==> src/rtl/fifo_read_ctrl.sv <==
// -----------------------------------------------------------------------------
// fifo_read_ctrl
//
// Read-domain half of a dual-clock FIFO. It keeps the binary and Gray read
// pointers and brings the Gray write pointer into r_clk through a two-flop
// synchroniser. From these it produces:
//   - the memory read address,
//   - a registered empty flag,
//   - an almost-empty flag,
//   - a conservative occupancy count,
//   - an underflow pulse.
//
// Parameters
//   Address   memory address width; depth = 2**Address, pointers Address+1 bits
//   AE_LEVEL  almost_empty is high while r_level <= AE_LEVEL (0..2**Address-1)
//
// Ports
//   r_clk         read clock, the only clock of this block
//   r_rst         asynchronous active-high reset
//   r_en          read request from the consumer
//   wptr_gray     Gray write pointer from the write domain (asynchronous)
//   r_addr        read address to the memory read port
//   rptr_gray     registered Gray read pointer, returned to the write domain
//   empty         registered empty flag; also gates the memory read port
//   almost_empty  registered, high when r_level <= AE_LEVEL
//   r_level       registered occupancy as seen from the read side
//   r_underflow   one-cycle pulse for each cycle r_en is high while empty
// -----------------------------------------------------------------------------
module fifo_read_ctrl #(
  parameter int Address  = 4,
  parameter int AE_LEVEL = 1
) (
  input  logic               r_clk,
  input  logic               r_rst,
  input  logic               r_en,
  input  logic [Address:0]   wptr_gray,
  output logic [Address-1:0] r_addr,
  output logic [Address:0]   rptr_gray,
  output logic               empty,
  output logic               almost_empty,
  output logic [Address:0]   r_level,
  output logic               r_underflow
);

  localparam int PW = Address + 1;
  localparam logic [Address:0] AE_THRESH = PW'(AE_LEVEL);

  // Pointer and flag state
  logic [Address:0] rbin_q;
  logic [Address:0] rptr_gray_q;
  logic [Address:0] wq1_q;
  logic [Address:0] wq2_q;
  logic [Address:0] r_level_q;
  logic             empty_q;
  logic             almost_empty_q;
  logic             r_underflow_q;

  // Next-state values
  logic             rd_fire;
  logic [Address:0] rbin_d;
  logic [Address:0] rgray_d;
  logic [Address:0] wbin_s;
  logic [Address:0] level_d;
  logic             empty_d;
  logic             almost_empty_d;
  logic             r_underflow_d;

  // Gray-to-binary of the synchronised write pointer. Each binary bit is the
  // XOR of all Gray bits from the MSB down to that position.
  generate
    for (genvar gi = 0; gi <= Address; gi++) begin : g_g2b
      assign wbin_s[gi] = ^wq2_q[Address:gi];
    end
  endgenerate

  always_comb begin
    rd_fire        = 1'b0;
    rbin_d         = rbin_q;
    rgray_d        = rptr_gray_q;
    level_d        = r_level_q;
    empty_d        = empty_q;
    almost_empty_d = almost_empty_q;
    r_underflow_d  = 1'b0;

    // The registered empty is used here, not a combinational flag. A read
    // only proceeds when the previous cycle already proved data present.
    rd_fire = r_en & ~empty_q;

    // The binary pointer wraps naturally at 2**(Address+1). The extra MSB
    // distinguishes laps, so equal pointers always mean empty.
    rbin_d  = rbin_q + {{Address{1'b0}}, rd_fire};
    rgray_d = rbin_d ^ (rbin_d >> 1);

    // Comparing the post-read pointer has two effects. Reading the last
    // word raises empty on the same edge. A write that reached wq2 in time
    // keeps empty low.
    empty_d = (rgray_d == wq2_q);

    // wbin_s lags the true write pointer, so this occupancy can only
    // understate what is really stored.
    level_d        = wbin_s - rbin_d;
    almost_empty_d = (level_d <= AE_THRESH);

    r_underflow_d = r_en & empty_q;
  end

  // wptr_gray changes one bit at a time. Either flop may go metastable on
  // that bit, but it settles to the old or the new pointer. It never settles
  // to an unrelated value.
  always_ff @(posedge r_clk or posedge r_rst) begin
    if (r_rst) begin
      wq1_q <= '0;
      wq2_q <= '0;
    end else begin
      wq1_q <= wptr_gray;
      wq2_q <= wq1_q;
    end
  end

  always_ff @(posedge r_clk or posedge r_rst) begin
    if (r_rst) begin
      rbin_q         <= '0;
      rptr_gray_q    <= '0;
      r_level_q      <= '0;
      empty_q        <= 1'b1;
      almost_empty_q <= 1'b1;
      r_underflow_q  <= 1'b0;
    end else begin
      rbin_q         <= rbin_d;
      rptr_gray_q    <= rgray_d;
      r_level_q      <= level_d;
      empty_q        <= empty_d;
      almost_empty_q <= almost_empty_d;
      r_underflow_q  <= r_underflow_d;
    end
  end

  // The memory captures data at the edge where rd_fire is high, using the
  // address presented before that edge. The address then moves on.
  assign r_addr       = rbin_q[Address-1:0];
  assign rptr_gray    = rptr_gray_q;
  assign empty        = empty_q;
  assign almost_empty = almost_empty_q;
  assign r_level      = r_level_q;
  assign r_underflow  = r_underflow_q;

endmodule

==> config.mk <==
export PLATFORM = ihp-sg13g2
export DESIGN_NAME = fifo_read_ctrl
export DESIGN_NICKNAME = d
export VERILOG_FILES = /design/src/rtl/fifo_read_ctrl.sv
export SDC_FILE = /design/constraint.sdc
export NUM_CORES = 1
export LEC_CHECK = 0
export BUFFER_PORTS_ARGS = -buffer_cell sg13g2_buf_4
export CORE_MARGIN = 20
export CORE_UTILIZATION = 60
export DETAILED_ROUTE_END_ITERATION = 8
export GPL_ROUTABILITY_DRIVEN = 0
export HOLD_SLACK_MARGIN = 0.06
export PLACE_DENSITY = 0.86
export SYNTH_ARGS = -nofsm -noshare
export SYNTH_HDL_FRONTEND = slang
export SYNTH_SLANG_ARGS = --single-unit
==> constraint.sdc <==
create_clock -name r_clk -period 4.4 [get_ports r_clk]
set_clock_uncertainty 0.05 [all_clocks]
set_input_delay 1.32 -clock r_clk [delete_from_list [all_inputs] [get_ports r_clk]]
set_output_delay 1.32 -clock r_clk [all_outputs]
set_load 0.02 [all_outputs]
Word-level counts from Yosys, hierarchy flattened
Index checks and enable logic that the tools add are counted.

Memories: 0. Bits in latches: 0. Bits in read-only memories: 0. Register bits after elaboration: 28. Logic and storage cells: 20. Memory bits (writable): 0. Output and inout bits: 17.

Magnitude comparators: 1. Add/subtract/negate cells: 2. Reductions and logical operators: 4. Div/mod/pow operators: 0. Eq/ne operators: 1. Bitwise operators: 4. Multipliers: 0. Mux-type cells: 0. Shift-type cells: 0.

Operators by type and width (count): $add 5x1->5 (1); $eq 5x5->1 (1); $le 5x1->1 const B (1); $reduce_xor 5->1 (1); $sub 5x5->5 (1); $xor 5x4->5 (1); $reduce_xor 4->1 (1); $reduce_xor 3->1 (1); $and 1x1->1 (2); $reduce_xor 2->1 (1); $not 1->1 (1).

Logic depth before layout (Yosys ltp)
Gate-level depths: netlist (run 1).

Word-level depth: 5. Gate-level depth with buffers: 9. Depth with buffers taken out: 8.

Worst setup path before layout (run 1)
OpenSTA, ideal clock, no wires.

Kind: input port to flip-flop. Start point: input port r_en. End point: register r_level_q[4] (netlist: r_level[4]). Path buffers: 0. Setup time: 0.127 ns. Arrival time: 2.331 ns. Setup slack: 1.891 ns. Required time: 4.223 ns. Stages on the path: 8. Path through: nand2_2 -> xnor2_1 -> inv_4 -> a221oi_1 -> a21o_2 -> or4_1 -> nand4_1 -> xor2_1.

Longest elaborated chain between the ends: 3.

Ends and longest elaborated chain: start: declaration (RTL line 35) `input logic r_en,`; $and 1x1->1 (RTL line 87) `rd_fire = r_en & ~empty_q;`; $add 5x1->5 (RTL line 91) `rbin_d = rbin_q + {{Address{1'b0}}, rd_fire};`; net rbin_d[0] (RTL line 60) `logic [Address:0] rbin_d;`; $sub 5x5->5 (RTL line 101) `level_d = wbin_s - rbin_d;`; net level_d[4] (RTL line 63) `logic [Address:0] level_d;`; end signal: assignment (RTL line 131) `r_level_q <= level_d;`; end: declaration (RTL line 53) `logic [Address:0] r_level_q;`.

The timed path passes the listed nets, and every way through them passes these cells.

Worst setup path in the final report (run 1)
Same ends and word-level chain as after synthesis.

==> results of run 1 <==
==> power groups by stage <==
stage | logic, uW | registers, uW | clock network, uW
floorplan | 279 | 505 | 0
global placement | 435 | 479 | 0
detailed placement | 454 | 481 | 0
CTS | 456 | 474 | 73.9
global route | 500 | 479 | 84.4
finish | 454 | 473 | 72.2
==> registers in the layout, indices dropped and copies added, names as in the netlist <==
signal / cells
r_level: 5
wq1_q: 5
rbin_q: 5
almost_empty: 1
empty: 1
rptr_gray: 4
wq2_q: 5
r_underflow: 1
==> synth_stat cells <==
| cell | number |
|---|---|
| dfrbpq_1 | 27 |
| xnor2_1 | 20 |
| nand2_1 | 12 |
| o21ai_1 | 11 |
| a21oi_1 | 9 |
| nor2_1 | 9 |
| nor2b_1 | 8 |
| inv_1 | 7 |
| nand3_1 | 6 |
| a221oi_1 | 4 |
| and2_1 | 4 |
| buf_1 | 4 |
| a22oi_1 | 3 |
| nand2b_1 | 3 |
| nand3b_1 | 3 |
| nor3_1 | 3 |
| or3_1 | 3 |
| xor2_1 | 3 |
| a21o_1 | 1 |
| a21o_2 | 1 |
| and3_1 | 1 |
| and4_2 | 1 |
| buf_2 | 1 |
| buf_4 | 1 |
| buf_8 | 1 |
| inv_4 | 1 |
| mux2_1 | 1 |
| mux2_2 | 1 |
| nand2_2 | 1 |
| nand4_1 | 1 |
| nor4_1 | 1 |
| or4_1 | 1 |
==> layout make-up <==
class	count	area, um^2
clock inverter	1	5.44
sequential	27	1320
clock buffer	5	45.4
multi-input combinational	111	1190
fill	165	940
inverter	8	49.0
timing repair buffer	34	421
==> worst max-delay path by stage <==
stage | from | end | slack (ns) | cells past startpoint
global placement | r_en | r_level[4] | 1.71 | 9
floorplan | r_en | r_level[4] | 1.89 | 8
detailed placement | r_en | r_level[4] | 1.62 | 9
CTS | r_en | r_level[4] | 1.85 | 9
global route | r_en | r_level[4] | 1.73 | 9
finish | r_en | r_level[4] | 1.82 | 9
==> stage by stage <==
step           utilization, %  total power, uW  cell area, um^2
6_report                 76.4              999             3040
5_1_grt                  76.4             1060             3040
4_1_cts                  76.4             1000             3040
3_5_place_dp             75.1              935             2990
3_3_place_gp             75.1              914             2990
2_1_floorplan               -              784             2640
==> kinds of logic (layout without fill, tap and decap cells) <==
kind of cell    count (synthesis)  after routing
simple gates                   57             57
xor+xnor                       23             23
buf+inv                        15             48
mux                             2              2
flops                          27             27
compound gates                 29             29
==> critical path, cell delays in order <==
cell and delay, ns:
buf_4 0.08, nand2_2 0.08, xnor2_1 0.33, inv_4 0.08, a221oi_1 0.21, a21oi_1 0.18, nand3_1 0.08, nand4_1 0.14
xor2_1 0.12
==> routing by layer <==
layer   vias up  global-route usage (%)  wire length, um
Metal5        -                       0                0
Metal4        0                       0              150
Metal3       33                    8.36             1800
Metal2      518                    16.4             2360
Metal1      606                       -                -
==> results_dict.tcl, run 1 <==
set metrics [dict create \
    setup_viol 0 \
    r2r-start "empty" \
    syn_avg_cell_area_um2 17.3 \
    whs_path_depth 0 \
    cts_tree "built" \
    outcome "finished clean" \
    max_slew_margin_pct 84.9 \
    yosys_register_bits 27 \
    critPathArrivalTime_ns 2.61 \
    synth.cell_area_mm2 0.00264 \
    cap_violations 0 \
    rsz0062_at_grt "no" \
    area_delta_synth_final_pct 15.0 \
    dp.cells 180 \
    cp_data_required_time_ns 4.44 \
    cts_resized 0 \
    post-route-period-util_pct 58.6 \
    antenna_cells 0 \
    start_util_pct 66.4 \
    vdd_drop_max_uv 3440 \
    nets 195 \
    synthCells 153 \
    holdPathEnd "wq2_q[0]" \
    p_sw_share_pct 32.6 \
    hpwl_um 3490 \
    dp_slack_ns 1.62 \
    io_pins 25 \
    wl_per_cell_um 23.1 \
    postCtsHoldBufs 0 \
    drt_pass1_iterations 4 \
    comb_power_share_pct 45.5 \
    synth_comb_area_leader "simple AND/OR/NAND/NOR gates" \
    setup_ws_ns 1.82 \
    power.internal_uw 674 \
    power_switching_uw 326 \
    cp_max_fo 8 \
    drt_iter0_markers 93 \
    final_antenna_net_count 0 \
    grt_max_degree 9 \
    seqPwrFrac_pct 47.3 \
    route.detailed.drc 0 \
    end_kind "register" \
    ff2ff_path_depth 8 \
    worstMarginPinSlew_ns 0.378 \
    power.leakage_uw 0.0811 \
    layout_commonest_cell "dfrbpq_1" \
    synth-xor-area-share_pct 12.6 \
    holdWs_ns 0.156 \
    synth-simple-area-share_pct 19.8 \
    die_w_um 106 \
    seq_area_frac_synth_pct 50.1 \
    synth_top_area_share_pct 50.1 \
    grt_pass1_vias 1130 \
    criticalPathCategory "input port to register" \
    path_clk_slew_ns 0.07 \
    ff2ff_setup_slack_ns 2.72 \
    tap_cells 0 \
    drv_fanout 0 \
    drt_wl_total_um 4310 \
    place.port_buffers 24 \
    start_kind "input port" \
    r2r_end "r_level[4]" \
    cts_root_buf "buf_2" \
    synthesis.nets 161 \
    synth_area_leader_cell "dfrbpq_1" \
    clk_latency_ns 0.21 \
    ys.warnings.count 1 \
    synth_compound_area_share_pct 11.3 \
    drive_gt1_share_pct 18.3 \
    yosys-top-cells-area "dfrbpq_1 (50%), xnor2_1 (11%), o21ai_1 (3.8%)" \
    layout.cells.non_filler 186 \
    core_mm2 0.00398 \
    period_minus_slack_ns 2.58 \
    ys_types 32 \
    clock_sinks 27 \
    htreeDepth 2 \
    fp-row-count 16 \
    grt_usage_pct 5.93 \
    clock_path_buffers 2 \
    final_cell_mix "dfrbpq_1 (27), buf_4 (24), xnor2_1 (20)" \
    cts_setup_buffers 0 \
    hold_class "register to register" \
    p_per_area_mw_per_mm2 329 \
    die_y_um 106 \
    cts_buffers 5 \
    hold_viol 0 \
    grt.overflow.total 0 \
    antenna_found_initial 0 \
    max_freq_mhz 388 \
    power_frac_clock_pct 7.2 \
    floorplan.die_area_mm2 0.0113 \
    grt_pass1_wl_um 7410 \
    via_count 1157 \
    hp-start "wq1_q[0]" \
    tns_ns 0 \
    via_per_inst 6.22 \
    maxSlewViolCount 0 \
    muxShareOfSynthArea_pct 1.44 \
]
(Power assumes the default switching activity.)
==> run 2: changes to the inputs <==
- CORE_UTILIZATION: 60 -> 51
- PLACE_DENSITY: 0.86 -> 0.77
- clock period: 4.4 -> 2.3 ns (I/O delays scaled with it)
==> run 2 against run 1 <==
  * Die area rose by 11%
  * Critical endpoint unchanged
  * Cell count rose by 0.54%
  * Via count rose by 1.6%
==> results_dict.tcl, run 2 (synthesis gave the netlist of run 1 again) <==
set metrics [dict create \
    end_kind "register" \
    max_freq_mhz 568 \
    slowest_stage "nand3_1" \
    die_w_um 112 \
    drive_gt1_share_pct 18.7 \
    cts_buffers 5 \
    crit_start "r_en" \
    grt_max_degree 9 \
    grt_usage_pct 5.23 \
    grt_pass1_vias 1115 \
    cts_root_buf "buf_4" \
    grt.overflow.total 0 \
    antenna_cells 0 \
    tns_ns 0 \
    grt_pass1_wl_um 7140 \
    cp_data_required_time_ns 2.33 \
    cp_slowest_stage_delay_ns 0.19 \
    place.port_buffers 24 \
    drt_iter0_markers 84 \
    setup_viol 0 \
    io_pins 25 \
    clock_path_buffers 2 \
    power.internal_uw 1330 \
    rsz0062_at_grt "no" \
    p_per_area_mw_per_mm2 633 \
    criticalPathCategory "input port to register" \
    comb_power_share_pct 43.8 \
    fp-row-count 18 \
    power.leakage_uw 0.132 \
    cp_max_fo 5 \
    hold_class "register to register" \
    period_minus_slack_ns 1.76 \
    start_util_pct 54.3 \
    drt_wl_total_um 4390 \
    ff2ff_path_depth 7 \
    post-route-period-util_pct 76.6 \
    power_uw 1950 \
    fill_cells 252 \
    path_depth 8 \
    critPathArrivalTime_ns 1.79 \
    hpwl_um 3520 \
    htreeDepth 2 \
    area_delta_synth_final_pct 16.3 \
    path_buf_inv 1 \
    drv_fanout 0 \
    worstMarginPinSlew_ns 0.266 \
    power_switching_uw 617 \
    ff2ff_setup_slack_ns 0.75 \
    path_clk_slew_ns 0.05 \
    tap_cells 0 \
    floorplan.die_area_mm2 0.0125 \
    seqPwrFrac_pct 47.2 \
    die_y_um 112 \
    via_per_inst 6.28 \
    final_cell_mix "buf_4 (29), dfrbpq_1 (27), xnor2_1 (20)" \
    p_sw_share_pct 31.7 \
    r2r_end "r_level[4]" \
    endpoint "r_level[4]" \
    core_mm2 0.00487 \
    route.detailed.drc 0 \
    hp-start "wq1_q[0]" \
    via_count 1175 \
    worstPathCellList "buf_4, nand3_1, o21ai_1, nand3_1, and2_1, o21ai_1, nand4_1, xor2_1" \
    start_kind "input port" \
    wl_per_cell_um 23.5 \
    hold_viol 0 \
    cts_resized 0 \
    power_frac_clock_pct 9.0 \
    maxSlewViolCount 0 \
    antenna_found_initial 0 \
    cts_tree "built" \
    vdd_drop_max_uv 3850 \
    final_antenna_net_count 0 \
    max_slew_margin_pct 89.4 \
    crit_family "simple AND/OR/NAND/NOR gates" \
    nets 196 \
    layout_commonest_cell "buf_4" \
    drt_pass1_iterations 4 \
    outcome "finished clean" \
    cap_violations 0 \
    clk_latency_ns 0.19 \
    postCtsHoldBufs 0 \
    cts_setup_buffers 0 \
    r2r-start "wq2_q[3]" \
    clock_sinks 27 \
]
run 2: cell count changes in the layout (fill, tap and decap cells not counted):
| cell | delta |
|---|---|
| buf_2 | -4 |
| buf_4 | +5 |
run 2: layout make-up:
cell class	instances	area (um^2)	share of cell area [%]
sequential	27	1320	43.0
multi-input combinational	111	1190	38.8
timing repair buffer	35	430	14.0
clock buffer	5	72.6	2.36
inverter	8	49.0	1.59
clock inverter	1	5.44	0.177
run 2: worst min-delay path by stage:
stage / end / slack (ns) / depth (start not counted)
2_1_floorplan: wq2_q[0] / 0.13 / 0
3_3_place_gp: wq2_q[1] / 0.13 / 0
3_5_place_dp: wq2_q[0] / 0.14 / 0
4_1_cts: wq2_q[0] / 0.15 / 0
5_1_grt: wq2_q[1] / 0.16 / 0
6_report: wq2_q[0] / 0.15 / 0
run 2: power groups by stage:
stage	combinational, uW	sequential (uW)	clock, uW
after floorplan	533	967	0
after global placement	830	924	0
after detailed placement	854	928	0
after CTS	859	919	183
after global routing	936	930	198
final	853	919	175
run 2: layer usage:
layer	share of wire [%]	track usage, %	routed length [um]	vias up
Metal4	3.4	0.156	149	5
Metal3	41	7.44	1790	32
Metal2	55	14.3	2400	526
Metal1	-	-	-	612
Metal5	1.1	0	48	-
run 2: stage by stage:
step	utilization (%)	instance area [um^2]	hold WS, ns	setup slack [ns]	cells
floorplan	-	2640	0.134	0.421	153
CTS	63.2	3070	0.151	0.565	187
finish	63.2	3070	0.150	0.539	187
global placement	61.6	3000	0.134	0.347	181
detailed placement	61.6	3000	0.139	0.348	181
global route	63.2	3070	0.158	0.458	187
==> run 3: changes to the inputs <==
- clock period: 2.3 -> 1.45 ns (I/O delays scaled with it)
==> run 3 against run 2 <==
  * Non-clock buffer count is 24 higher
  * Total power grew 68%
  * Combinational power is 82% higher
  * Hold slack got worse by 0.0038 ns
  * Final area increased by 7.9%
  * Die area is the same
  * Highest routed layer is now Metal4
  * Count of clock-buffer cells in the layout is the same
==> results_dict.tcl, run 3 (synthesis gave the netlist of run 1 again) <==
set metrics [dict create \
    vdd_drop_max_uv 7660 \
    core_mm2 0.00487 \
    holdPathEnd "wq2_q[2]" \
    htreeDepth 2 \
    path_clk_slew_ns 0.05 \
    cts_root_buf "buf_4" \
    grt_pass1_wl_um 7640 \
    die_w_um 112 \
    post-route-util_pct 68.1 \
    via_count 1275 \
    power.leakage_uw 0.122 \
    maxSlewViolCount 0 \
    drv_fanout 0 \
    tns_ns 0 \
    layout.cells.non_filler 211 \
    max_slew_margin_pct 89.6 \
    cp_data_required_time_ns 1.48 \
    clock_path_buffers 2 \
    cp_max_fo 5 \
    p_per_area_mw_per_mm2 987 \
    drt_iter0_markers 108 \
    tap_cells 0 \
    critPathArrivalTime_ns 1.47 \
    clock_sinks 27 \
    grt.overflow.total 0 \
    hold_viol 0 \
    drive_gt1_share_pct 21.3 \
    drt_pass1_iterations 4 \
    post-route-period-util_pct 99.1 \
    antenna_found_initial 0 \
    antenna_cells 0 \
    hpwl_um 3850 \
    io_pins 25 \
    place.port_buffers 24 \
    clk_latency_ns 0.20 \
    dp.cells 200 \
    grt_pass1_vias 1193 \
    cts_buffers 5 \
    power_uw 3270 \
    period_minus_slack_ns 1.44 \
    drt_wl_total_um 4850 \
    worstMarginPinSlew_ns 0.261 \
    grt_max_degree 9 \
    route.detailed.drc 0 \
    die_y_um 112 \
    criticalPathCategory "input port to register" \
    outcome "finished clean" \
    end_kind "register" \
    fill_cells 224 \
    r2r-start "wq2_q[4]" \
    r2r_end "almost_empty" \
    cap_violations 0 \
    cts_tree "built" \
    start_kind "input port" \
    setup_viol 0 \
    whs_path_depth 0 \
    via_per_inst 6.04 \
    stdcell_area_mm2 0.00331 \
    final_antenna_net_count 0 \
    ff2ff_setup_slack_ns 0.03 \
    area_delta_synth_final_pct 25.5 \
    ff2ff_path_depth 7 \
    hp-start "wq1_q[2]" \
    place_area_mm2 0.00314 \
    final_cell_mix "buf_1 (31), buf_4 (28), dfrbpq_1 (25)" \
    hold_class "register to register" \
    multiInputGateArea_mm2 0.00122 \
    max_freq_mhz 696 \
    start_util_pct 54.3 \
    wl_per_cell_um 23.0 \
    fp-row-count 18 \
    rsz0062_at_grt "yes" \
    layout_commonest_cell "buf_1" \
    nets 220 \
    grt_usage_pct 5.69 \
    floorplan.die_area_mm2 0.0125 \
    regArea_mm2 0.00133 \
]
run 3: cell types whose count changed in the layout (fill, tap and decap cells not counted):
cell	previous run	this run
a21oi_1	9	7
a21oi_2	0	2
and2_1	4	3
and2_2	0	1
buf_1	10	31
buf_16	0	1
buf_2	1	4
buf_4	29	28
dfrbpq_1	27	25
dfrbpq_2	0	2
nor3_1	3	1
nor3_2	0	2
run 3: final cells by class:
cell class / instances / area share [%]
multi-input combinational: 111 / 36.8
clock buffer: 5 / 2.19
clock inverter: 1 / 0.164
sequential: 27 / 40.0
inverter: 8 / 1.48
timing repair buffer: 59 / 19.3
run 3: worst max-delay path, cell delays in order:
cell	delay (ns)
buf_16	0.05
nand2_2	0.05
xnor2_1	0.17
inv_4	0.05
a221oi_1	0.18
a21o_2	0.19
or4_1	0.09
nand4_1	0.12
xor2_1	0.12
run 3: worst max path at each step:
stage | start | end | slack (ns) | cells past startpoint
2_1_floorplan | r_en | r_level[4] | -0.17 | 8
3_3_place_gp | r_en | r_level[4] | -0.15 | 9
3_5_place_dp | r_en | almost_empty | -0.24 | 10
4_1_cts | r_en | almost_empty | 0.00004 | 9
5_1_grt | r_en | almost_empty | -0.07 | 10
6_report | r_en | r_level[4] | 0.01 | 9
run 3: what timing repair did:
item,4_1_cts,5_1_grt
hold buffers,0,0
setup endpoints to repair,1,5
gates resized for setup,3,6
cloned,0,0
pin swaps,1,10
endpoints found under the hold margin,0,0
setup buffers,0,5
run 3: routing by layer:
metal   GRT usage (%)  up-vias  wire (um)
Metal3           7.39       74       1800
Metal2           16.1      540       2680
Metal4          0.585        0        366
Metal5              0        -          0
Metal1              -      661          -
run 3: power by group:
part | total, uW | switching, uW | internal, uW
sequential | 1450 | 106 | 1340
combinational | 1550 | 807 | 741
clock | 277 | 147 | 129
run 3: metrics by stage:
step / worst slack (ns) / hold WS [ns]
after CTS: 0.0000423 / 0.147
after global placement: -0.152 / 0.135
after detailed placement: -0.241 / 0.134
after global routing: -0.0741 / 0.151
after floorplan: -0.165 / 0.134
final: 0.0130 / 0.146
